## src/rtl/sifo_pkg.sv

```systemverilog
// Shared definitions for the stack interface: CU opcodes, default
// result-bus width and the per-cycle action codes used by hw_stack.
`timescale 1ns/1ps
package sifo_pkg;

  // Write-back opcodes the control unit turns into push/pop strobes
  localparam logic [4:0] OP_PUSH = 5'b00011;
  localparam logic [4:0] OP_POP  = 5'b00100;

  // Result-bus width shared with the CU and datapath
  localparam int DATA_W = 16;

  // What the stack does this cycle, resolved from the strobes and the
  // pre-edge full/empty status
  typedef enum logic [2:0] {
    ACT_HOLD,       // no strobe
    ACT_PUSH,       // push into free slot
    ACT_POP,        // pop a valid entry
    ACT_REPLACE,    // push&pop on non-empty: overwrite top in place
    ACT_PUSH_UNF,   // push&pop on empty: push done, pop dropped
    ACT_DROP_PUSH,  // push on full: dropped, overflow flagged
    ACT_DROP_POP    // pop on empty: dropped, underflow flagged
  } action_e;

endpackage

```

## src/rtl/stack_ram.sv

```systemverilog
// Stack storage: register array with one synchronous write port and one
// asynchronous read port so the top entry is visible in the pop cycle.
`timescale 1ns/1ps
module stack_ram #(
  parameter int DATA_W = 16,
  parameter int DEPTH  = 16,
  parameter int ADDR_W = $clog2(DEPTH)
) (
  input  logic              clk,
  input  logic              i_we,
  input  logic [ADDR_W-1:0] i_waddr,
  input  logic [DATA_W-1:0] i_wdata,
  input  logic [ADDR_W-1:0] i_raddr,
  output logic [DATA_W-1:0] o_rdata
);

  // Contents are deliberately not reset; sp alone defines validity
  logic [DATA_W-1:0] r_mem [DEPTH];

  // Write the selected entry on the clock edge
  always_ff @(posedge clk) begin
    if (i_we) begin
      r_mem[i_waddr] <= i_wdata;
    end
  end

  assign o_rdata = r_mem[i_raddr];

endmodule

```

## src/rtl/hw_stack.sv

```systemverilog
// Hardware LIFO stack answering the CU write-back push/pop strobes.
// Holds the stack pointer, sticky error flags and high-water mark; the
// top entry is presented combinationally so a pop can be consumed in the
// same cycle it is issued.
`timescale 1ns/1ps
module hw_stack
  import sifo_pkg::*;
#(
  parameter int DATA_W = sifo_pkg::DATA_W,
  parameter int DEPTH  = 16,
  parameter int CNT_W  = $clog2(DEPTH + 1)
) (
  input  logic              clk,
  input  logic              rst_n,
  input  logic              push,
  input  logic              pop,
  input  logic [DATA_W-1:0] wdata,
  input  logic              err_clr,
  output logic [DATA_W-1:0] rdata,
  output logic              empty,
  output logic              full,
  output logic [CNT_W-1:0]  count,
  output logic              ovf,
  output logic              unf,
  output logic [CNT_W-1:0]  hwm
);

  localparam int ADDR_W = $clog2(DEPTH);

  logic [CNT_W-1:0]  r_sp;
  logic [CNT_W-1:0]  r_hwm;
  logic              r_ovf;
  logic              r_unf;

  logic              w_empty;
  logic              w_full;
  logic [CNT_W-1:0]  w_sp_m1;
  logic [CNT_W-1:0]  w_sp_next;
  logic              w_we;
  logic [ADDR_W-1:0] w_waddr;
  logic              w_ovf_set;
  logic              w_unf_set;
  logic [DATA_W-1:0] w_top;
  action_e           w_act;

  // Status is decoded from sp only; sp saturates because of the drop rules
  assign w_empty = (r_sp == '0);
  assign w_full  = (r_sp == CNT_W'(DEPTH));
  assign w_sp_m1 = r_sp - CNT_W'(1);

  // Classify this cycle's strobes against the pre-edge status
  always_comb begin
    w_act = ACT_HOLD;
    case ({push, pop})
      2'b10:   w_act = w_full  ? ACT_DROP_PUSH : ACT_PUSH;
      2'b01:   w_act = w_empty ? ACT_DROP_POP  : ACT_POP;
      2'b11:   w_act = w_empty ? ACT_PUSH_UNF  : ACT_REPLACE;
      default: w_act = ACT_HOLD;
    endcase
  end

  // Turn the action into write-port controls, next sp and error sets
  always_comb begin
    w_we      = 1'b0;
    w_waddr   = r_sp[ADDR_W-1:0];
    w_sp_next = r_sp;
    w_ovf_set = 1'b0;
    w_unf_set = 1'b0;
    case (w_act)
      ACT_PUSH: begin
        w_we      = 1'b1;
        w_sp_next = r_sp + CNT_W'(1);
      end
      ACT_POP: begin
        w_sp_next = w_sp_m1;
      end
      ACT_REPLACE: begin
        // Top is overwritten in place; legal even when full
        w_we    = 1'b1;
        w_waddr = w_sp_m1[ADDR_W-1:0];
      end
      ACT_PUSH_UNF: begin
        w_we      = 1'b1;
        w_waddr   = '0;
        w_sp_next = CNT_W'(1);
        w_unf_set = 1'b1;
      end
      ACT_DROP_PUSH: w_ovf_set = 1'b1;
      ACT_DROP_POP:  w_unf_set = 1'b1;
      default: ;
    endcase
  end

  // Pointer, sticky errors and high-water mark; a new error beats err_clr
  always_ff @(posedge clk or negedge rst_n) begin
    if (!rst_n) begin
      r_sp  <= '0;
      r_hwm <= '0;
      r_ovf <= 1'b0;
      r_unf <= 1'b0;
    end else begin
      r_sp  <= w_sp_next;
      r_hwm <= (w_sp_next > r_hwm) ? w_sp_next : r_hwm;
      r_ovf <= w_ovf_set | (r_ovf & ~err_clr);
      r_unf <= w_unf_set | (r_unf & ~err_clr);
    end
  end

  stack_ram #(
    .DATA_W (DATA_W),
    .DEPTH  (DEPTH),
    .ADDR_W (ADDR_W)
  ) u_ram (
    .clk     (clk),
    .i_we    (w_we),
    .i_waddr (w_waddr),
    .i_wdata (wdata),
    .i_raddr (w_sp_m1[ADDR_W-1:0]),
    .o_rdata (w_top)
  );

  assign rdata = w_empty ? '0 : w_top;
  assign empty = w_empty;
  assign full  = w_full;
  assign count = r_sp;
  assign ovf   = r_ovf;
  assign unf   = r_unf;
  assign hwm   = r_hwm;

endmodule

```

## config.mk

```make
export PLATFORM = asap7
export DESIGN_NAME = hw_stack
export DESIGN_NICKNAME = d
export VERILOG_FILES = /design/src/rtl/sifo_pkg.sv /design/src/rtl/stack_ram.sv /design/src/rtl/hw_stack.sv
export SDC_FILE = /design/constraint.sdc
export NUM_CORES = 1
export LEC_CHECK = 0
export ABC_AREA = 1
export BUFFER_PORTS_ARGS = -buffer_cell BUFx3_ASAP7_75t_R
export CORE_ASPECT_RATIO = 1.4
export CORE_MARGIN = 2
export CORE_UTILIZATION = 29
export CORNER = BC
export DETAILED_ROUTE_END_ITERATION = 12
export PLACE_DENSITY_LB_ADDON = 0.12
export SLEW_MARGIN = 40
export SYNTH_ARGS = -nofsm -noshare
export SYNTH_HDL_FRONTEND = slang
export SYNTH_SLANG_ARGS = --single-unit
```

## constraint.sdc

```tcl
# times in ps, capacitances in fF
create_clock -name clk -period 690 [get_ports clk]
set_input_delay 34.5 -clock clk [delete_from_list [all_inputs] [get_ports clk]]
set_output_delay 34.5 -clock clk [all_outputs]
set_load 2 [all_outputs]
```

==> qor.yml, run 1 <==
run_status:
  status: "finished clean"
timing:
  finalMaxSlewViolations: 0
  slew_headroom_pct: 47.99
  worst_pin_slew_ps: 166.4
  setup_violations: 0
  skew_ps: 5.840
  fmax_mhz: 1955
  period_minus_slack_ps: 511.6
  finalCritPeriodShare_pct: 74.15
  hold_viol_final: 0
  fin_tns_setup_ps: 0
  grt_setup_unrepaired: "false"
routing:
  dr_total_vias: 12184
  route.detailed.drc: 0
  wl_per_cell_um: 3.131
  drt_wl_total_mm: 5.006
  firstDrtPassIters: 4
  antenna_left: 0
  drtIter0Drc: 213
  via_per_inst: 7.620
setup_path:
  arrival_ps: 477
  startpoint: "count[0]"
  critPathKind: "flop to output pin"
  r2r-end: "u_ram.r_mem[10][1]"
  worstReg2RegStart: "count[0]"
  r2r_slack_ps: 218
  setup.worst_path.end: "rdata[7]"
  worstSetupStartpointType: "flop"
  r2r_cells: 11
  worstPathRequired_ps: 656
  cp_max_fo: 43
  worst_setup_path_end_kind: "output pin"
min_path:
  hp-class: "input pin to asynchronous set/reset pin"
die:
  fp.dieH_um: 33.76
  rows: 109
  io_pins: 51
  core_sq_um: 623.0
  start_util_pct: 29.44
  die-width_um: 25.26
  die_area_sq_um: 852.5
pwr:
  p_leak_uw: 0.1115
  vdd_drop_max_mv: 5.121
  power_density_mw_per_mm2: 18810
finish:
  final_cell_mix: "DFFHQNx1 (256), AO21x1 (176), NOR2x1 (171)"
  layout_commonest_cell: "DFFHQNx1"
  final_nets: 1394
  drive_gt1_share_pct: 27.15
  antennaDiodeCount: 0
  stdcell_count: 1599
  final_cell_area_sq_um: 196.2
  postLayoutCoreUtil_pct: 31.49
  area_growth_pct: 6.963
placed_design:
  dpl.hpwl_mm: 3.095
  io_buffers: 50
  placed_cells: 1549
  placed_cell_area_sq_um: 188.5
  gp_congestion: 0.5457
global_routing:
  grt-ovfl-total: 0
  grt_first_pass_wirelength_mm: 7.134
  grt_max_degree: 66
  grt_pass1_vias: 10741
  track_usage_pct: 6.800
yosys:
  yosys_warnings: 1
  synth-async-reset-ratio_pct: 4.478
  syn-cell-area_sq_um: 183.4
  syn_avg_cell_area_sq_um: 0.1348
  synth_top_area_cell: "DFFHQNx1"
  synth.distinct_cells: 37
  syn-instance-count: 1361
  synth_top_area_share_pct: 40.70
  synth_seq_cells: 268
  ys_seq_area_share_pct: 43.18
  ys.flop_type: "DFFHQNx1"
  yosys-top-cells-area: "DFFHQNx1 (41%), OA21x2 (8.7%), AO21x1 (8.4%)"
clocking:
  clk_pin_slew_ps: 18
  postCtsSetupRepairBufs: 0
  cts.sink_count: 268
  htreeDepth: 1
  clk_latency_ps: 66
  cts_tree: "done"
  clk_path_buf_depth: 3
  numCtsBuffers: 15
  root_buffer: "BUFx8"
flow_run:
  cap_violations: 0
==> area by class of cell <==
cell class / count / area [sq um]
clock buffers: 24 / 5.774
clock inverters: 1 / 0.1458
tie cells: 12 / 0.5249
multi-input cells: 909 / 93.14
flip-flops and latches: 268 / 79.20
repair buffers: 91 / 7.655
inverters: 76 / 3.412
well taps: 218 / 6.357
fillers: 2852 / 426.8
==> sequential cells by signal, indices dropped and copies added (netlist names) <==
name / cells
u_ram.r_mem: 256
count: 5
hwm: 5
ovf: 1
unf: 1
==> where the power goes <==
group / switching [uW] / internal (uW)
logic: 948 / 960
registers: 219 / 1120
clock network: 215 / 231
==> repair_timing <==
action | CTS | global route
hold buffers | 25 | 0
hold endpoints to repair | 226 | 0
gates resized for setup | 0 | 0
==> how the worst min path moves through the flow <==
stage	endpoint	slack (ps)	depth (start not counted)
2_1_floorplan	count[0]	18	0
3_3_place_gp	hwm[4]	39	1
3_5_place_dp	hwm[4]	39	1
4_1_cts	hwm[4]	1	4
5_1_grt	hwm[3]	1	4
6_report	hwm[4]	1	4
==> layer usage <==
| metal | vias up | global-route usage, % | wire [um] | part of all wire, % |
|---|---|---|---|---|
| M4 | 55 | 0.8215 | 232 | 4.6 |
| M1 | 4632 | - | - | - |
| M5 | 0 | 0.9564 | 72 | 1.4 |
| M6 | 0 | 0 | 0 | 0 |
| M7 | - | 0 | 0 | 0 |
| M2 | 7069 | 15.68 | 2087 | 42 |
| M3 | 428 | 15.11 | 2613 | 52 |
==> kinds of logic after synthesis <==
logic type | after synthesis | synth area share, %
AO/OA/AOI/OAI | 522 | 30.86
buffers and inverters | 183 | 6.248
other | 1 | 0.02385
flip-flops | 268 | 43.18
XOR/XNOR | 6 | 0.5246
AND/OR/NAND/NOR | 381 | 19.16
==> stage by stage <==
step / setup WS (ps) / total power (uW) / hold slack (ps)
floorplan: 406.7 / 2901 / 17.60
global placement: 228.3 / 3282 / 38.69
detailed placement: 224.2 / 3279 / 38.58
CTS: 182.1 / 3725 / 1.345
global route: 160.8 / 3829 / 1.116
finish: 178.4 / 3690 / 1.355
==> critical path: stages, from the launching register on <==
cell         delay (ps)
DFFASRHQNx1          83
NOR2x2               52
NOR2x1               76
INVx2                20
BUFx3                44
OA21x2               32
NOR2x1                7
AO21x1               20
OA21x2               18
OA21x2               15
BUFx3                15
==> synth_stat cells (2+ instances only) <==
master / number
AOI21x1: 25
OR4x1: 3
OAI22x1: 4
OR2x2: 12
AND2x2: 6
OAI21x1: 20
AOI22x1: 16
AO22x1: 45
BUFx3: 14
INVx1: 73
AND3x1: 5
AO32x1: 2
AO221x1: 20
NAND2x1: 154
OA21x2: 156
NAND2x2: 5
NOR2x1: 176
DFFASRHQNx1: 12
XOR2x2: 6
DFFHQNx1: 256
OA22x2: 32
OA211x2: 21
BUFx2: 92
AO21x1: 176
OR3x1: 2
NAND3x1: 9
AOI211x1: 3
NOR2x2: 6
INVx2: 2
Power figures use the tool's default switching activity.
==> run 2: changes to the inputs <==
==> constraint.sdc (replaced) <==
# times in ps, capacitances in fF
create_clock -name clk -period 443 [get_ports clk]
set_input_delay 22.15 -clock clk [delete_from_list [all_inputs] [get_ports clk]]
set_output_delay 22.15 -clock clk [all_outputs]
set_load 2 [all_outputs]
==> run 2 against run 1 <==
Compared with the run above: sequential power is 54% higher; clock-buffer cell count decreased by 3; via count increased by 2.7%; hold slack gained 2.2 ps; sequential cell count is the same; largest power group unchanged; register-to-register slack worse by 130 ps; first-iteration DRC count increased by 5.6%; highest routed layer unchanged; critical endpoint unchanged; critical path depth grew 1; clock power grew 49%; global-route usage is 0.31 points higher; clock skew is 0.25 ps higher; design area is 1.9% higher.
==> qor.yml, run 2 (synthesis gave the netlist of run 1 again) <==
run_status:
  status: "finished clean"  # unchanged
setup_path:
  slowest_stage: "DFFASRHQNx1"  # unchanged
  arrival_ps: 383  # was 477 ps
  cp_max_fo: 24  # was 43
  r2r_cells: 11  # unchanged
  r2r_slack_ps: 84  # was 218 ps
  worstSetupStartpointType: "flop"  # unchanged
  worstReg2RegStart: "count[0]"  # unchanged
  critPathMaxStageDelay_ps: 50  # was 83 ps
  critPathKind: "flop to output pin"  # unchanged
  crit_chain: "BUFx3 > AND2x2 > NOR2x1 > INVx2 > BUFx3 > OA21x2 > NOR2x1 > AO21x1 > OA21x2 > OA21x2 > BUFx3"  # was NOR2x2 > NOR2x1 > INVx2 > BUFx3 > OA21x2 > NOR2x1 > AO21x1 > OA21x2 > OA21x2 > BUFx3
  worst_setup_path_end_kind: "output pin"  # unchanged
  r2r-end: "u_ram.r_mem[14][1]"  # was u_ram.r_mem[10][1]
  worstPathRequired_ps: 421  # was 656 ps
global_routing:
  grt_first_pass_wirelength_mm: 7.404  # was 7.134 mm
  grt_max_degree: 46  # was 66
  grt_pass1_vias: 10969  # was 10.74k
  track_usage_pct: 7.107  # was 6.800%
  grt-ovfl-total: 0  # unchanged
finish:
  final_nets: 1448  # was 1394
  drive_gt1_share_pct: 29.36  # was 27.15%
  ff_latch_area_sq_um: 79.20  # unchanged
  largest_reg_flops: 256  # unchanged
  antennaDiodeCount: 0  # unchanged
  layout_commonest_cell: "DFFHQNx1"  # unchanged
  top_register: "u_ram.r_mem"  # unchanged
  multiInputGateArea_sq_um: 92.73  # was 93.14 sq um
  area_growth_pct: 8.966  # was 6.963%
  fillerInstances: 2854  # was 2852
  final_cell_mix: "DFFHQNx1 (256), NOR2x1 (176), AO21x1 (176)"  # was DFFHQNx1 (256), AO21x1 (176), NOR2x1 (171)
placed_design:
  gp_congestion: 0.5515  # was 0.5457
  dpl.hpwl_mm: 3.309  # was 3.095 mm
  io_buffers: 50  # unchanged
min_path:
  holdCritStartpoint: "wdata[2]"
  hp-class: "input pin to flop"  # was input pin to asynchronous set/reset pin
  holdPathStages: 4
  hold-path-endpoint: "u_ram.r_mem[1][2]"
clocking:
  cts_tree: "done"  # unchanged
  clk_pin_slew_ps: 16  # was 18 ps
  clk_latency_ps: 64  # was 66 ps
  clk_path_buf_depth: 3  # unchanged
  htreeDepth: 1  # unchanged
  root_buffer: "BUFx8"  # unchanged
  cts.sink_count: 268  # unchanged
  numCtsBuffers: 15  # unchanged
timing:
  fin_tns_setup_ps: 0  # unchanged
  hold_viol_final: 0  # unchanged
  slew_headroom_pct: 60.33  # was 47.99%
  setup_violations: 0  # unchanged
  timing.hold.ws_ps: 3.534  # was 1.355 ps
  fmax_mhz: 2471
  worst_pin_slew_ps: 127.0  # was 166.4 ps
  period_minus_slack_ps: 404.7
  grt_setup_unrepaired: "false"  # unchanged
  finalCritPeriodShare_pct: 91.35
  finalMaxSlewViolations: 0  # unchanged
  skew_ps: 6.092  # was 5.840 ps
routing:
  antenna_left: 0  # unchanged
  firstDrtPassIters: 4  # unchanged
  drt_wl_total_mm: 5.233  # was 5.006 mm
  drtIter0Drc: 225  # was 213
  route.detailed.drc: 0  # unchanged
  dr_total_vias: 12511  # was 12.18k
  via_per_inst: 7.573  # was 7.620
  wl_per_cell_um: 3.168  # was 3.131 um
pwr:
  vdd_drop_max_mv: 7.137  # was 5.121 mV
  power_density_mw_per_mm2: 28720  # was 18810 mW/mm^2
  p_leak_uw: 0.1149  # was 0.1115 uW
  p_total_uw: 5740  # was 3690 uW
die:
  rows: 109  # unchanged
  core_sq_um: 623.0  # unchanged
  die-width_um: 25.26  # unchanged
  fp.dieH_um: 33.76  # unchanged
  io_pins: 51  # unchanged
  die_area_sq_um: 852.5  # unchanged
  start_util_pct: 29.44  # unchanged
flow_run:
  cap_violations: 0  # unchanged
-- run 2: cell count changes in the layout (fill, tap and decap cells not counted), sizes merged --
cell and delta:
BUF +51, INV +2
-- run 2: per-layer routing --
metal | up-vias | routed length, um | GRT usage (%)
M2 | 7294 | 2149 | 16.08
M7 | - | 0 | 0
M6 | 0 | 0 | 0
M3 | 428 | 2757 | 16.00
M5 | 0 | 76 | 0.9976
M4 | 51 | 250 | 0.9158
M1 | 4738 | - | -
-- run 2: cell type report --
class,count,area share (%)
Inverter,76,1.707
Clock inverter,3,0.1386
Clock buffer,21,2.611
Sequential cell,268,39.62
Tie cell,12,0.2626
Multi-Input combinational cell,909,46.39
Timing Repair Buffer,145,6.084
Tap cell,218,3.180
-- run 2: per-stage QoR --
stage | instance area (sq um) | cells | util (%) | worst slack, ps
2_1_floorplan | 183.9 | 1372 | - | 159.7
3_3_place_gp | 190.1 | 1570 | 30.52 | 76.84
3_5_place_dp | 190.1 | 1570 | 30.52 | 74.83
4_1_cts | 199.7 | 1650 | 32.06 | 2.892
5_1_grt | 199.9 | 1652 | 32.08 | 24.15
6_report | 199.9 | 1652 | 32.08 | 38.32
-- run 2: power breakdown --
| part | total [uW] | internal, uW | switching (uW) | leakage [uW] |
|---|---|---|---|---|
| clock network | 663 | 330 | 333 | 0.00530 |
| registers | 2070 | 1740 | 325 | 0.0384 |
| logic | 3010 | 1510 | 1500 | 0.0712 |
-- run 2: how the worst max path moves through the flow --
| stage | startpoint | endpoint | slack (ps) | cells after the start |
|---|---|---|---|---|
| 6_report | count[0] | rdata[7] | 38 | 11 |
| 5_1_grt | count[0] | rdata[7] | 24 | 11 |
| 4_1_cts | count[1] | rdata[9] | 3 | 8 |
| 3_5_place_dp | count[1] | rdata[9] | 75 | 8 |
| 3_3_place_gp | count[1] | rdata[9] | 77 | 8 |
| 2_1_floorplan | count[0] | u_ram.r_mem[11][10] | 160 | 11 |
-- run 2: critical path, delay by kind of cell (launching register included) --
kind	cells	cell delay (ps)
compound gates	4	74
flops	1	50
simple gates	3	57
buf+inv	4	117
-- run 2: repair_timing --
item                                    4_1_cts  5_1_grt
gates resized for setup                       0        0
setup buffers                                 0        2
endpoints found under the hold margin       259        0
endpoints found under the setup margin        0        4
hold buffers                                 56        0
